File: src/rtl/seq_alu_mul_if.sv
`default_nettype none
// ============================================================================
// Module   : seq_alu_mul_if
// Brief    : Operand/result handshake bundle for the sequential ALU/multiplier.
// Revision : 1.0 - initial release
// ============================================================================
interface seq_alu_mul_if #(
    parameter int WIDTH = 32
);
    logic             in_valid;
    logic             in_ready;
    logic [WIDTH-1:0] in1;
    logic [WIDTH-1:0] in2;
    logic [3:0]       alu_ctl;
    logic             out_valid;
    logic             out_ready;
    logic [WIDTH-1:0] result;
    logic [WIDTH-1:0] result_hi;
    logic             carry_out;
    logic             overflow;
    logic             zero;
    logic             err;

    modport slave (
        input  in_valid, in1, in2, alu_ctl, out_ready,
        output in_ready, out_valid, result, result_hi, carry_out, overflow, zero, err
    );

    modport master (
        output in_valid, in1, in2, alu_ctl, out_ready,
        input  in_ready, out_valid, result, result_hi, carry_out, overflow, zero, err
    );
endinterface
`default_nettype wire

File: src/rtl/seq_alu_mul.sv
`default_nettype none
// ============================================================================
// Module   : seq_alu_mul
// Brief    : Handshaked registered ALU with SLT/NOR and shift-add unsigned MUL.
// Revision : 1.0 - initial release
// ============================================================================
module seq_alu_mul #(
    parameter int WIDTH = 32
) (
    input  wire logic      clk,
    input  wire logic      rst,
    seq_alu_mul_if.slave   bus
);
    localparam int CW = $clog2(WIDTH + 1);

    localparam logic [1:0] c_IDLE = 2'd0;
    localparam logic [1:0] c_MUL  = 2'd1;
    localparam logic [1:0] c_DONE = 2'd2;

    localparam logic [CW-1:0] c_LAST = CW'(WIDTH - 1);

    logic [1:0]         state_q, state_d;
    logic [WIDTH-1:0]   result_q, result_hi_q;
    logic               carry_q, ovf_q, zero_q, err_q;
    logic [2*WIDTH-1:0] mcand_q, acc_q;
    logic [WIDTH-1:0]   mplier_q;
    logic [CW-1:0]      count_q;

    logic               w_accept, w_is_mul;
    logic [WIDTH-1:0]   w_b_eff;
    logic [WIDTH:0]     w_sum;
    logic               w_as_ovf;
    logic [WIDTH-1:0]   w_res;
    logic               w_carry, w_ovf, w_err;
    logic [2*WIDTH-1:0] w_acc_next;

    assign w_accept = bus.in_valid && (state_q == c_IDLE);
    assign w_is_mul = (bus.alu_ctl == 4'b0011);

    // Shared adder: bnegate selects A + ~B + 1, which serves SUB and SLT.
    assign w_b_eff  = bus.alu_ctl[2] ? ~bus.in2 : bus.in2;
    assign w_sum    = {1'b0, bus.in1} + {1'b0, w_b_eff} + {{WIDTH{1'b0}}, bus.alu_ctl[2]};
    assign w_as_ovf = (bus.in1[WIDTH-1] == w_b_eff[WIDTH-1]) &&
                      (w_sum[WIDTH-1] != bus.in1[WIDTH-1]);

    always_comb begin
        w_res   = '0;
        w_carry = 1'b0;
        w_ovf   = 1'b0;
        w_err   = 1'b0;
        case (bus.alu_ctl)
            4'b0000: w_res = bus.in1 & bus.in2;
            4'b0001: w_res = bus.in1 | bus.in2;
            4'b1100: w_res = ~(bus.in1 | bus.in2);
            4'b0010, 4'b0110: begin
                w_res   = w_sum[WIDTH-1:0];
                w_carry = w_sum[WIDTH];
                w_ovf   = w_as_ovf;
            end
            4'b0111: w_res = {{(WIDTH-1){1'b0}}, w_sum[WIDTH-1] ^ w_as_ovf};
            4'b0011: w_res = '0;
            default: w_err = 1'b1;
        endcase
    end

    assign w_acc_next = acc_q + (mplier_q[0] ? mcand_q : {(2*WIDTH){1'b0}});

    always_comb begin
        state_d = state_q;
        case (state_q)
            c_IDLE:  if (w_accept) state_d = w_is_mul ? c_MUL : c_DONE;
            c_MUL:   if (count_q == c_LAST) state_d = c_DONE;
            c_DONE:  if (bus.out_ready) state_d = c_IDLE;
            default: state_d = c_IDLE;
        endcase
    end

    always_ff @(posedge clk or posedge rst) begin
        if (rst) begin
            state_q     <= c_IDLE;
            result_q    <= '0;
            result_hi_q <= '0;
            carry_q     <= 1'b0;
            ovf_q       <= 1'b0;
            zero_q      <= 1'b0;
            err_q       <= 1'b0;
            mcand_q     <= '0;
            acc_q       <= '0;
            mplier_q    <= '0;
            count_q     <= '0;
        end else begin
            state_q <= state_d;
            if (w_accept) begin
                if (w_is_mul) begin
                    mcand_q  <= {{WIDTH{1'b0}}, bus.in1};
                    mplier_q <= bus.in2;
                    acc_q    <= '0;
                    count_q  <= '0;
                end else begin
                    result_q    <= w_res;
                    result_hi_q <= '0;
                    carry_q     <= w_carry;
                    ovf_q       <= w_ovf;
                    zero_q      <= (w_res == '0);
                    err_q       <= w_err;
                end
            end
            if (state_q == c_MUL) begin
                acc_q    <= w_acc_next;
                mcand_q  <= mcand_q << 1;
                mplier_q <= mplier_q >> 1;
                count_q  <= count_q + CW'(1);
                if (count_q == c_LAST) begin
                    result_q    <= w_acc_next[WIDTH-1:0];
                    result_hi_q <= w_acc_next[2*WIDTH-1:WIDTH];
                    carry_q     <= 1'b0;
                    ovf_q       <= |w_acc_next[2*WIDTH-1:WIDTH];
                    zero_q      <= (w_acc_next[WIDTH-1:0] == '0);
                    err_q       <= 1'b0;
                end
            end
        end
    end

    assign bus.in_ready  = (state_q == c_IDLE);
    assign bus.out_valid = (state_q == c_DONE);
    assign bus.result    = result_q;
    assign bus.result_hi = result_hi_q;
    assign bus.carry_out = carry_q;
    assign bus.overflow  = ovf_q;
    assign bus.zero      = zero_q;
    assign bus.err       = err_q;
endmodule
`default_nettype wire

File: src/flat_wrapper.sv
// flat-port wrapper written by rule: the top's interface ports become plain ports
module seq_alu_mul_flat 
#(
    parameter int WIDTH = 32
)
  (clk, rst, bus_in_valid, bus_in1, bus_in2, bus_alu_ctl, bus_out_ready, bus_in_ready, bus_out_valid, bus_result, bus_result_hi, bus_carry_out, bus_overflow, bus_zero, bus_err);
  seq_alu_mul_if #(.WIDTH(WIDTH)) bus_i ();
  input  wire logic clk;
  input  wire logic rst;
  input wire logic [$bits(bus_i.in_valid)-1:0] bus_in_valid;
  input wire logic [$bits(bus_i.in1)-1:0] bus_in1;
  input wire logic [$bits(bus_i.in2)-1:0] bus_in2;
  input wire logic [$bits(bus_i.alu_ctl)-1:0] bus_alu_ctl;
  input wire logic [$bits(bus_i.out_ready)-1:0] bus_out_ready;
  output wire logic [$bits(bus_i.in_ready)-1:0] bus_in_ready;
  output wire logic [$bits(bus_i.out_valid)-1:0] bus_out_valid;
  output wire logic [$bits(bus_i.result)-1:0] bus_result;
  output wire logic [$bits(bus_i.result_hi)-1:0] bus_result_hi;
  output wire logic [$bits(bus_i.carry_out)-1:0] bus_carry_out;
  output wire logic [$bits(bus_i.overflow)-1:0] bus_overflow;
  output wire logic [$bits(bus_i.zero)-1:0] bus_zero;
  output wire logic [$bits(bus_i.err)-1:0] bus_err;
  assign bus_i.in_valid = bus_in_valid;
  assign bus_i.in1 = bus_in1;
  assign bus_i.in2 = bus_in2;
  assign bus_i.alu_ctl = bus_alu_ctl;
  assign bus_i.out_ready = bus_out_ready;
  assign bus_in_ready = bus_i.in_ready;
  assign bus_out_valid = bus_i.out_valid;
  assign bus_result = bus_i.result;
  assign bus_result_hi = bus_i.result_hi;
  assign bus_carry_out = bus_i.carry_out;
  assign bus_overflow = bus_i.overflow;
  assign bus_zero = bus_i.zero;
  assign bus_err = bus_i.err;
  seq_alu_mul #(.WIDTH(WIDTH)) u_core (.clk(clk), .rst(rst), .bus(bus_i));
endmodule
File: config.mk
export PLATFORM = asap7
export DESIGN_NAME = seq_alu_mul_flat
export DESIGN_NICKNAME = d
export VERILOG_FILES = /design/src/rtl/seq_alu_mul_if.sv /design/src/rtl/seq_alu_mul.sv /design/src/flat_wrapper.sv
export SDC_FILE = /design/constraint.sdc
export NUM_CORES = 1
export LEC_CHECK = 0
export CAP_MARGIN = 25
export CORE_ASPECT_RATIO = 1.75
export CORE_MARGIN = 3
export CORE_UTILIZATION = 45
export CORNER = BC
export CTS_CLUSTER_SIZE = 8
export DETAILED_ROUTE_END_ITERATION = 8
export DONT_BUFFER_PORTS = 1
export PLACE_DENSITY = 0.6
export SLEW_MARGIN = 25
export SYNTH_ARGS = -nofsm -noshare
export SYNTH_HDL_FRONTEND = slang
export SYNTH_SLANG_ARGS = --single-unit
File: constraint.sdc
# times in ps, capacitances in fF
create_clock -name clk -period 560 [get_ports clk]
set_input_delay 56 -clock clk [delete_from_list [all_inputs] [get_ports clk]]
set_output_delay 56 -clock clk [all_outputs]
set_load 2 [all_outputs]
; ---- Yosys cells after proc, flatten, opt, wreduce, memory -nomap -nowiden
; Index checks and enable logic that the tools add are counted.
; Widths: inputs -> output; s select.
[op_classes]
n_reduce_logical = 13
n_addsub = 4
div = 0
shift = 0
n_mul = 0
eq_ne = 14
magnitude_cmp = 0
bitwise_logic = 5
muxes = 47
[ops]
columns = cell, n
row1 = $mux 64, 7
row2 = $mux 32, 12
row3 = $pmux 32 s5, 1
row4 = $add 64x64->64, 1
row5 = $logic_not 32->1, 2
row6 = $not 32->32, 2
row7 = $add 32x32->33, 1
row8 = $add 33x1->33, 1
row9 = $and 32x32->32, 1
row10 = $or 32x32->32, 1
row11 = $reduce_or 32->1, 1
row12 = $mux 1, 19
row13 = $mux 6, 3
row14 = $eq 4x2->1 const B, 2
row15 = $eq 4x3->1 const B, 2
row16 = $mux 2, 4
row17 = $reduce_or 7->1, 1
row18 = $add 6x1->6 const B, 1
row19 = $eq 6x5->1 const B, 1
row20 = $pmux 2 s3, 1
row21 = $eq 4x1->1 const B, 1
row22 = $eq 4x4->1 const B, 1
row23 = $logic_not 4->1, 1
row24 = $ne 2x1->1 const B, 2
row25 = other kinds (12), 14
[word_totals]
out_inout_bits = 70
memories = 0
input_bits = 72
latch_bits = 0
ram_bits = 0
ff_bits = 236
rom_bits = 0

; ---- Depth between registers and ports, before layout
[depth]
word_depth = 13
ltp_mapped = 20
mapped_depth_nobuf = 15

; ---- Worst setup path before layout
; Ideal clock, no wire load.
[synth_path]
path_kind = register to register
from = reg u_core.mplier_q[0]
to = reg u_core.zero_q (netlist: u_core.bus.zero)
setup_time_ps = 15.1
setup_slack_ps = 45.9
required_time_ps = 544.9
path_stages_with_launch = 21
t_arrival_ps = 499.1
n_path_buf = 6
path_cell_list = DFFASRHQNx1 BUFx12f BUFx12f BUFx4f BUFx6f BUFx3 BUFx2 OR2x2 FAx1 OA211x2 OR3x1 AO21x1 AO221x2 XNOR2x2 AND4x1 AND5x1 AND5x1 AND5x1 AND5x2 AOI22x1 OAI21x1
[synth_between]
elab_chain_len = 5
[synth_rtl]
columns = item, line_no
row1 = "start, declared", seq_alu_mul.sv:26  ; logic [WIDTH-1:0] mplier_q;
row2 = "start signal, assigned", seq_alu_mul.sv:96  ; mplier_q <= bus.in2;
row3 = "start signal, assigned", seq_alu_mul.sv:111  ; mplier_q <= mplier_q >> 1;
row4 = $mux 64, seq_alu_mul.sv:66  ; assign w_acc_next = acc_q + (mplier_q[0] ? mcand_q : {(2*WIDTH){1'b0}});
row5 = $add 64x64->64, seq_alu_mul.sv:66
row6 = $logic_not 32->1, seq_alu_mul.sv:118  ; zero_q <= (w_acc_next[WIDTH-1:0] == '0);
row7 = $mux 1, seq_alu_mul.sv:113  ; if (count_q == c_LAST) begin
row8 = $mux 1, seq_alu_mul.sv:108  ; if (state_q == c_MUL) begin
row9 = "end signal, assigned", seq_alu_mul.sv:104  ; zero_q <= (w_res == '0);
row10 = "end signal, assigned", seq_alu_mul.sv:118
row11 = "end, declared", seq_alu_mul.sv:24  ; logic carry_q, ovf_q, zero_q, err_q;
; Every way passes these cells.
; A chain may end at the register's enable or synchronous reset.

; ---- Worst setup path after layout
[layout_path]
from = reg u_core.mplier_q[0]
to = reg u_core.ovf_q (netlist: u_core.bus.overflow)
[layout_between]
elab_chain_len = 5
[layout_rtl]
columns = item, line_no
row1 = $mux 64, seq_alu_mul.sv:66
row2 = $add 64x64->64, seq_alu_mul.sv:66
row3 = $reduce_or 32->1, seq_alu_mul.sv:117  ; ovf_q <= |w_acc_next[2*WIDTH-1:WIDTH];
row4 = $mux 1, seq_alu_mul.sv:113
row5 = $mux 1, seq_alu_mul.sv:108
row6 = "end signal, assigned", seq_alu_mul.sv:103  ; ovf_q <= w_ovf;
row7 = "end signal, assigned", seq_alu_mul.sv:117
row8 = "end, declared", seq_alu_mul.sv:24
; Every way passes these cells.

==> reports/summary.md <==
The run gives 0 as the number of max-cap violations. The die is 27.3 um wide. The clock root buffer is BUFx8. The die is 43.3 um tall. After layout, the worst path uses 88.0% of the clock period.

The region available for standard cell placement spans 787 sq um. Clock skew on the completed layout was measured at 7.57 ps. The tools report the clock network latency to the later pin of the worst-skew pair as 73 ps. The clock passes through at most 3 buffers. The amount of wire on M3 after detailed routing was 5.73 mm.

The most used flip-flop cell after synthesis is DFFASRHQNx1. The largest fanout on the critical path is 34. The worst register-to-register path begins at u_core.mplier_q[0]. The floorplan die area is 1180 sq um. At the worst endpoint, the required time is 622 ps. In the final layout, the share of cells above drive strength 1 is 30.1%. Vias after detailed routing: 27,553. The total overflow left after global routing is 0. The number of distinct library cells after synthesis was 54; the initial cell density of the core was 45.5%. The logs give 0 for the number of routed nets with antenna violations and 0 ps for the aggregate negative setup slack. Number of non-filler instances in the completed layout: 3,168. The net count of the finished layout is 2,967. The areal power density over the cells works out to 17,900 nW/um^2. The area growth from synthesis to layout is 4.46%.

After synthesis, the mean cell area works out to 0.128 sq um. Post-CTS setup buffer count: 0. The type of the tightest min-delay check is in -> reg. For the pin with the worst max-slew slack, the measured transition is 196 ps. In this run the register-to-register setup slack is 67 ps.

The average wire per standard cell was 3.27 um; the total CTS buffers was 35. The via count of the first global-routing pass came out at 24,459. The type of origin of the critical path was a flop. The wire length the detailed router placed on M2 is 3.12 mm. The critical path in this run is classified as reg -> reg.

In the routed layout, each cell is associated on average with a via count of 8.70. Setup repair after global routing left no endpoint under its margin. TritonCTS built the clock tree. Count of endpoints failing hold in the final timing report: 0.

The final number of max-transition violations was 0. The critical path starts at u_core.mplier_q[0]. The clock slew seen by the registers of the worst setup and hold paths was 8 ps.

The number of antenna diodes in the final layout is 0. STA classifies the critical path endpoint as a flop. Summed over all nets, wire length on M4 after detailed routing comes to 1.10 mm. After legalization and detailed placement, the total HPWL measured 7.88 mm.

The combined global-route utilization of all metal layers came out at 10.1%. Final-report setup violation count: 0. The async set-or-reset flop fraction in the synthesized netlist is 100%, and the H-tree level count is 2. Static timing analysis puts the maximum clock frequency at 2030 MHz.

The run finished with clean final reports. The total of warnings raised by yosys was 1. For the post-detailed-route DRC marker count, the log shows 0. After synthesis the netlist holds a flip-flop and latch count of 236. Measured in cells, the most critical reg-to-reg path has a length of 15. Gates resized during post-CTS repair numbered 0. For this block, the routed nets add up to 10.4 mm of wire. The worst max-slew margin expressed relative to the limit was 38.6%; the initial detailed-routing violation count was 738. Part of the Yosys area used for sequential elements: 25.0%.

The analysis attributes to cell leakage a power of 216 nW. For this design the top-level I/O count stands at 142. The logs give 4,041 for the fill cell total of the finished layout and 149 for the pin count of the biggest net entering global routing. The first TritonRoute pass finished after 4 iterations. The number of placed instances with taps included was 3,104; the final critical delay including setup and external delays was 493 ps. The tools report the worst setup path endpoint as u_core.bus.overflow. Across the VDD grid, the largest voltage drop is 6390 uV.

At the end of routability-driven placement, the weighted congestion stood at 0.643. Counting every sink on the clock net gives 236. The first global-routing pass estimated 14.9 mm of wire.

The cell count after synthesis is 2,802. The cell area that synthesis handed to floorplanning was 358 sq um. The end of the worst register-to-register path was u_core.bus.overflow. The count of input and output buffers works out to 0. In this run the core area contains 137 standard-cell rows. Data on the critical path arrives at its endpoint at 555 ps.
==> area by class of cell <==
class,instances,area [sq um],area share [%]
repair buffers,60,6.07,1.62
clock inverters,3,0.656,0.175
clock buffers,35,10.5,2.80
multi-input cells,2030,236,63.2
inverters,294,12.9,3.45
flip-flops and latches,236,89.5,23.9
tie cells,236,10.3,2.76
well taps,274,7.99,2.13
==> where the power goes <==
group | switching [mW] | internal, mW
Clock | 0.309 | 0.534
Combinational | 2.28 | 2.20
Sequential | 0.485 | 0.898
Total | 3.07 | 3.63
==> layer usage <==
metal,track usage [%],share of wire (%)
M7,0.0602,0.13
M6,0.00520,0.0096
M5,2.88,3.9
M4,3.63,11
M3,23.4,55
M2,18.4,30
==> worst min path at each step <==
stage | from | end | slack [ps] | depth (start not counted)
4_1_cts | bus_in2[2] | u_core.bus.result[2] | 0.07 | 3
3_3_place_gp | u_core.bus.result_hi[22] | u_core.bus.result_hi[22] | 39 | 1
6_report | bus_in1[30] | u_core.bus.carry_out | 6 | 2
5_1_grt | bus_in1[30] | u_core.bus.carry_out | 2 | 2
3_5_place_dp | u_core.bus.result_hi[12] | u_core.bus.result_hi[12] | 39 | 1
2_1_floorplan | u_core.bus.result_hi[31] | u_core.bus.result_hi[31] | 37 | 1
==> cells in the final DEF, fill, tap and decap left out, types with 9 or more instances in the layout <==
| master | netlist | layout |
|---|---|---|
| MAJx2 | 32 | 32 |
| XNOR2x2 | 171 | 171 |
| AND5x1 | 13 | 13 |
| AND2x2 | 157 | 156 |
| OA211x2 | 81 | 81 |
| AO22x1 | 10 | 10 |
| OR3x1 | 96 | 95 |
| OA21x2 | 72 | 72 |
| OAI22x1 | 80 | 80 |
| NOR2x1 | 140 | 140 |
| OA31x2 | 19 | 19 |
| NOR2x2 | 14 | 14 |
| INVx1 | 292 | 291 |
| DFFASRHQNx1 | 236 | 236 |
| BUFx16f | 0 | 33 |
| BUFx2 | 214 | 22 |
| OR4x1 | 11 | 11 |
| AO221x1 | 76 | 76 |
| AND4x1 | 29 | 29 |
| AO21x1 | 279 | 279 |
| NAND3x1 | 9 | 9 |
| AOI21x1 | 36 | 36 |
| AND3x1 | 124 | 124 |
| AO32x1 | 100 | 100 |
| TIEHIx1 | 1 | 236 |
| OR2x2 | 54 | 54 |
| NAND2x1 | 118 | 117 |
| BUFx3 | 10 | 29 |
| AO31x2 | 53 | 53 |
| XOR2x2 | 84 | 84 |
| OAI21x1 | 100 | 100 |
==> worst max-delay path, stage by stage (launching register included) <==
cell         delay, ps
DFFASRHQNx1         70
BUFx6f              31
BUFx3               43
NOR2x1              22
XNOR2x2             32
AO31x2              19
AND4x1              18
AND3x1              14
OA211x2             25
OR3x2               30
XNOR2x2             27
AND3x1              18
AND5x1              31
AND5x1              31
AND5x1              32
AOI21x1              8
==> Yosys cell counts, drive strengths merged (53+ instances only) <==
library cell  instances  share of area (%)
BUF                 241                5.5
AO31                 53                3.5
INV                 294                3.6
DFFASRHQN           236                 25
XNOR2               177                7.9
AND2                158                3.9
NAND2               119                2.9
OA21                 72                2.1
OAI22                80                3.3
AO221                77                3.1
XOR2                 88                4.0
AO32                100                3.3
OAI21               100                3.3
AND3                124                3.0
OR2                  54                1.3
OA211                81                2.6
NOR2                154                4.0
AO21                282                6.9
OR3                  98                2.4
==> stage by stage <==
| step | cell area (sq um) | setup WS (ps) | hold slack (ps) | total power [mW] | utilization, % |
|---|---|---|---|---|---|
| 4_1_cts | 373 | 86.1 | 0.0742 | 6.67 | 47.4 |
| 5_1_grt | 374 | 67.5 | 2.11 | 6.88 | 47.6 |
| 3_3_place_gp | 360 | 91.1 | 38.6 | 5.78 | 45.8 |
| 3_5_place_dp | 360 | 91.1 | 39.0 | 5.81 | 45.8 |
| 6_report | 374 | 67.3 | 5.63 | 6.70 | 47.6 |
| 2_1_floorplan | 369 | 45.9 | 37.4 | 5.36 | - |
==> repair_timing <==
item                                   4_1_cts  5_1_grt
endpoints found under the hold margin       40        0
setup endpoints to repair                    0        0
hold buffers                                22        0
==> cell families (layout without fill, tap and decap cells) <==
group,after synthesis,in the layout,share of synthesized area (%)
flip-flops,236,236,25.0
other,1,236,0.0122
adder cells (fa/ha/maj),34,34,1.29
AND/OR/NAND/NOR,781,781,20.1
XOR/XNOR,265,265,11.9
buffers and inverters,535,392,9.08
AO/OA/AOI/OAI,950,950,32.7
==> flip-flops by register name, indices dropped and copies added (netlist names) <==
name / cells
u_core.bus.result_hi: 32
u_core.bus.result: 32
u_core.bus.carry_out: 1
u_core.mplier_q: 32
u_core.mcand_q: 64
u_core.bus.overflow: 1
u_core.bus.err: 1
u_core.acc_q: 64
u_core.state_q: 2
u_core.count_q: 6
u_core.bus.zero: 1
No activity file was read; power rests on OpenSTA's default activity.
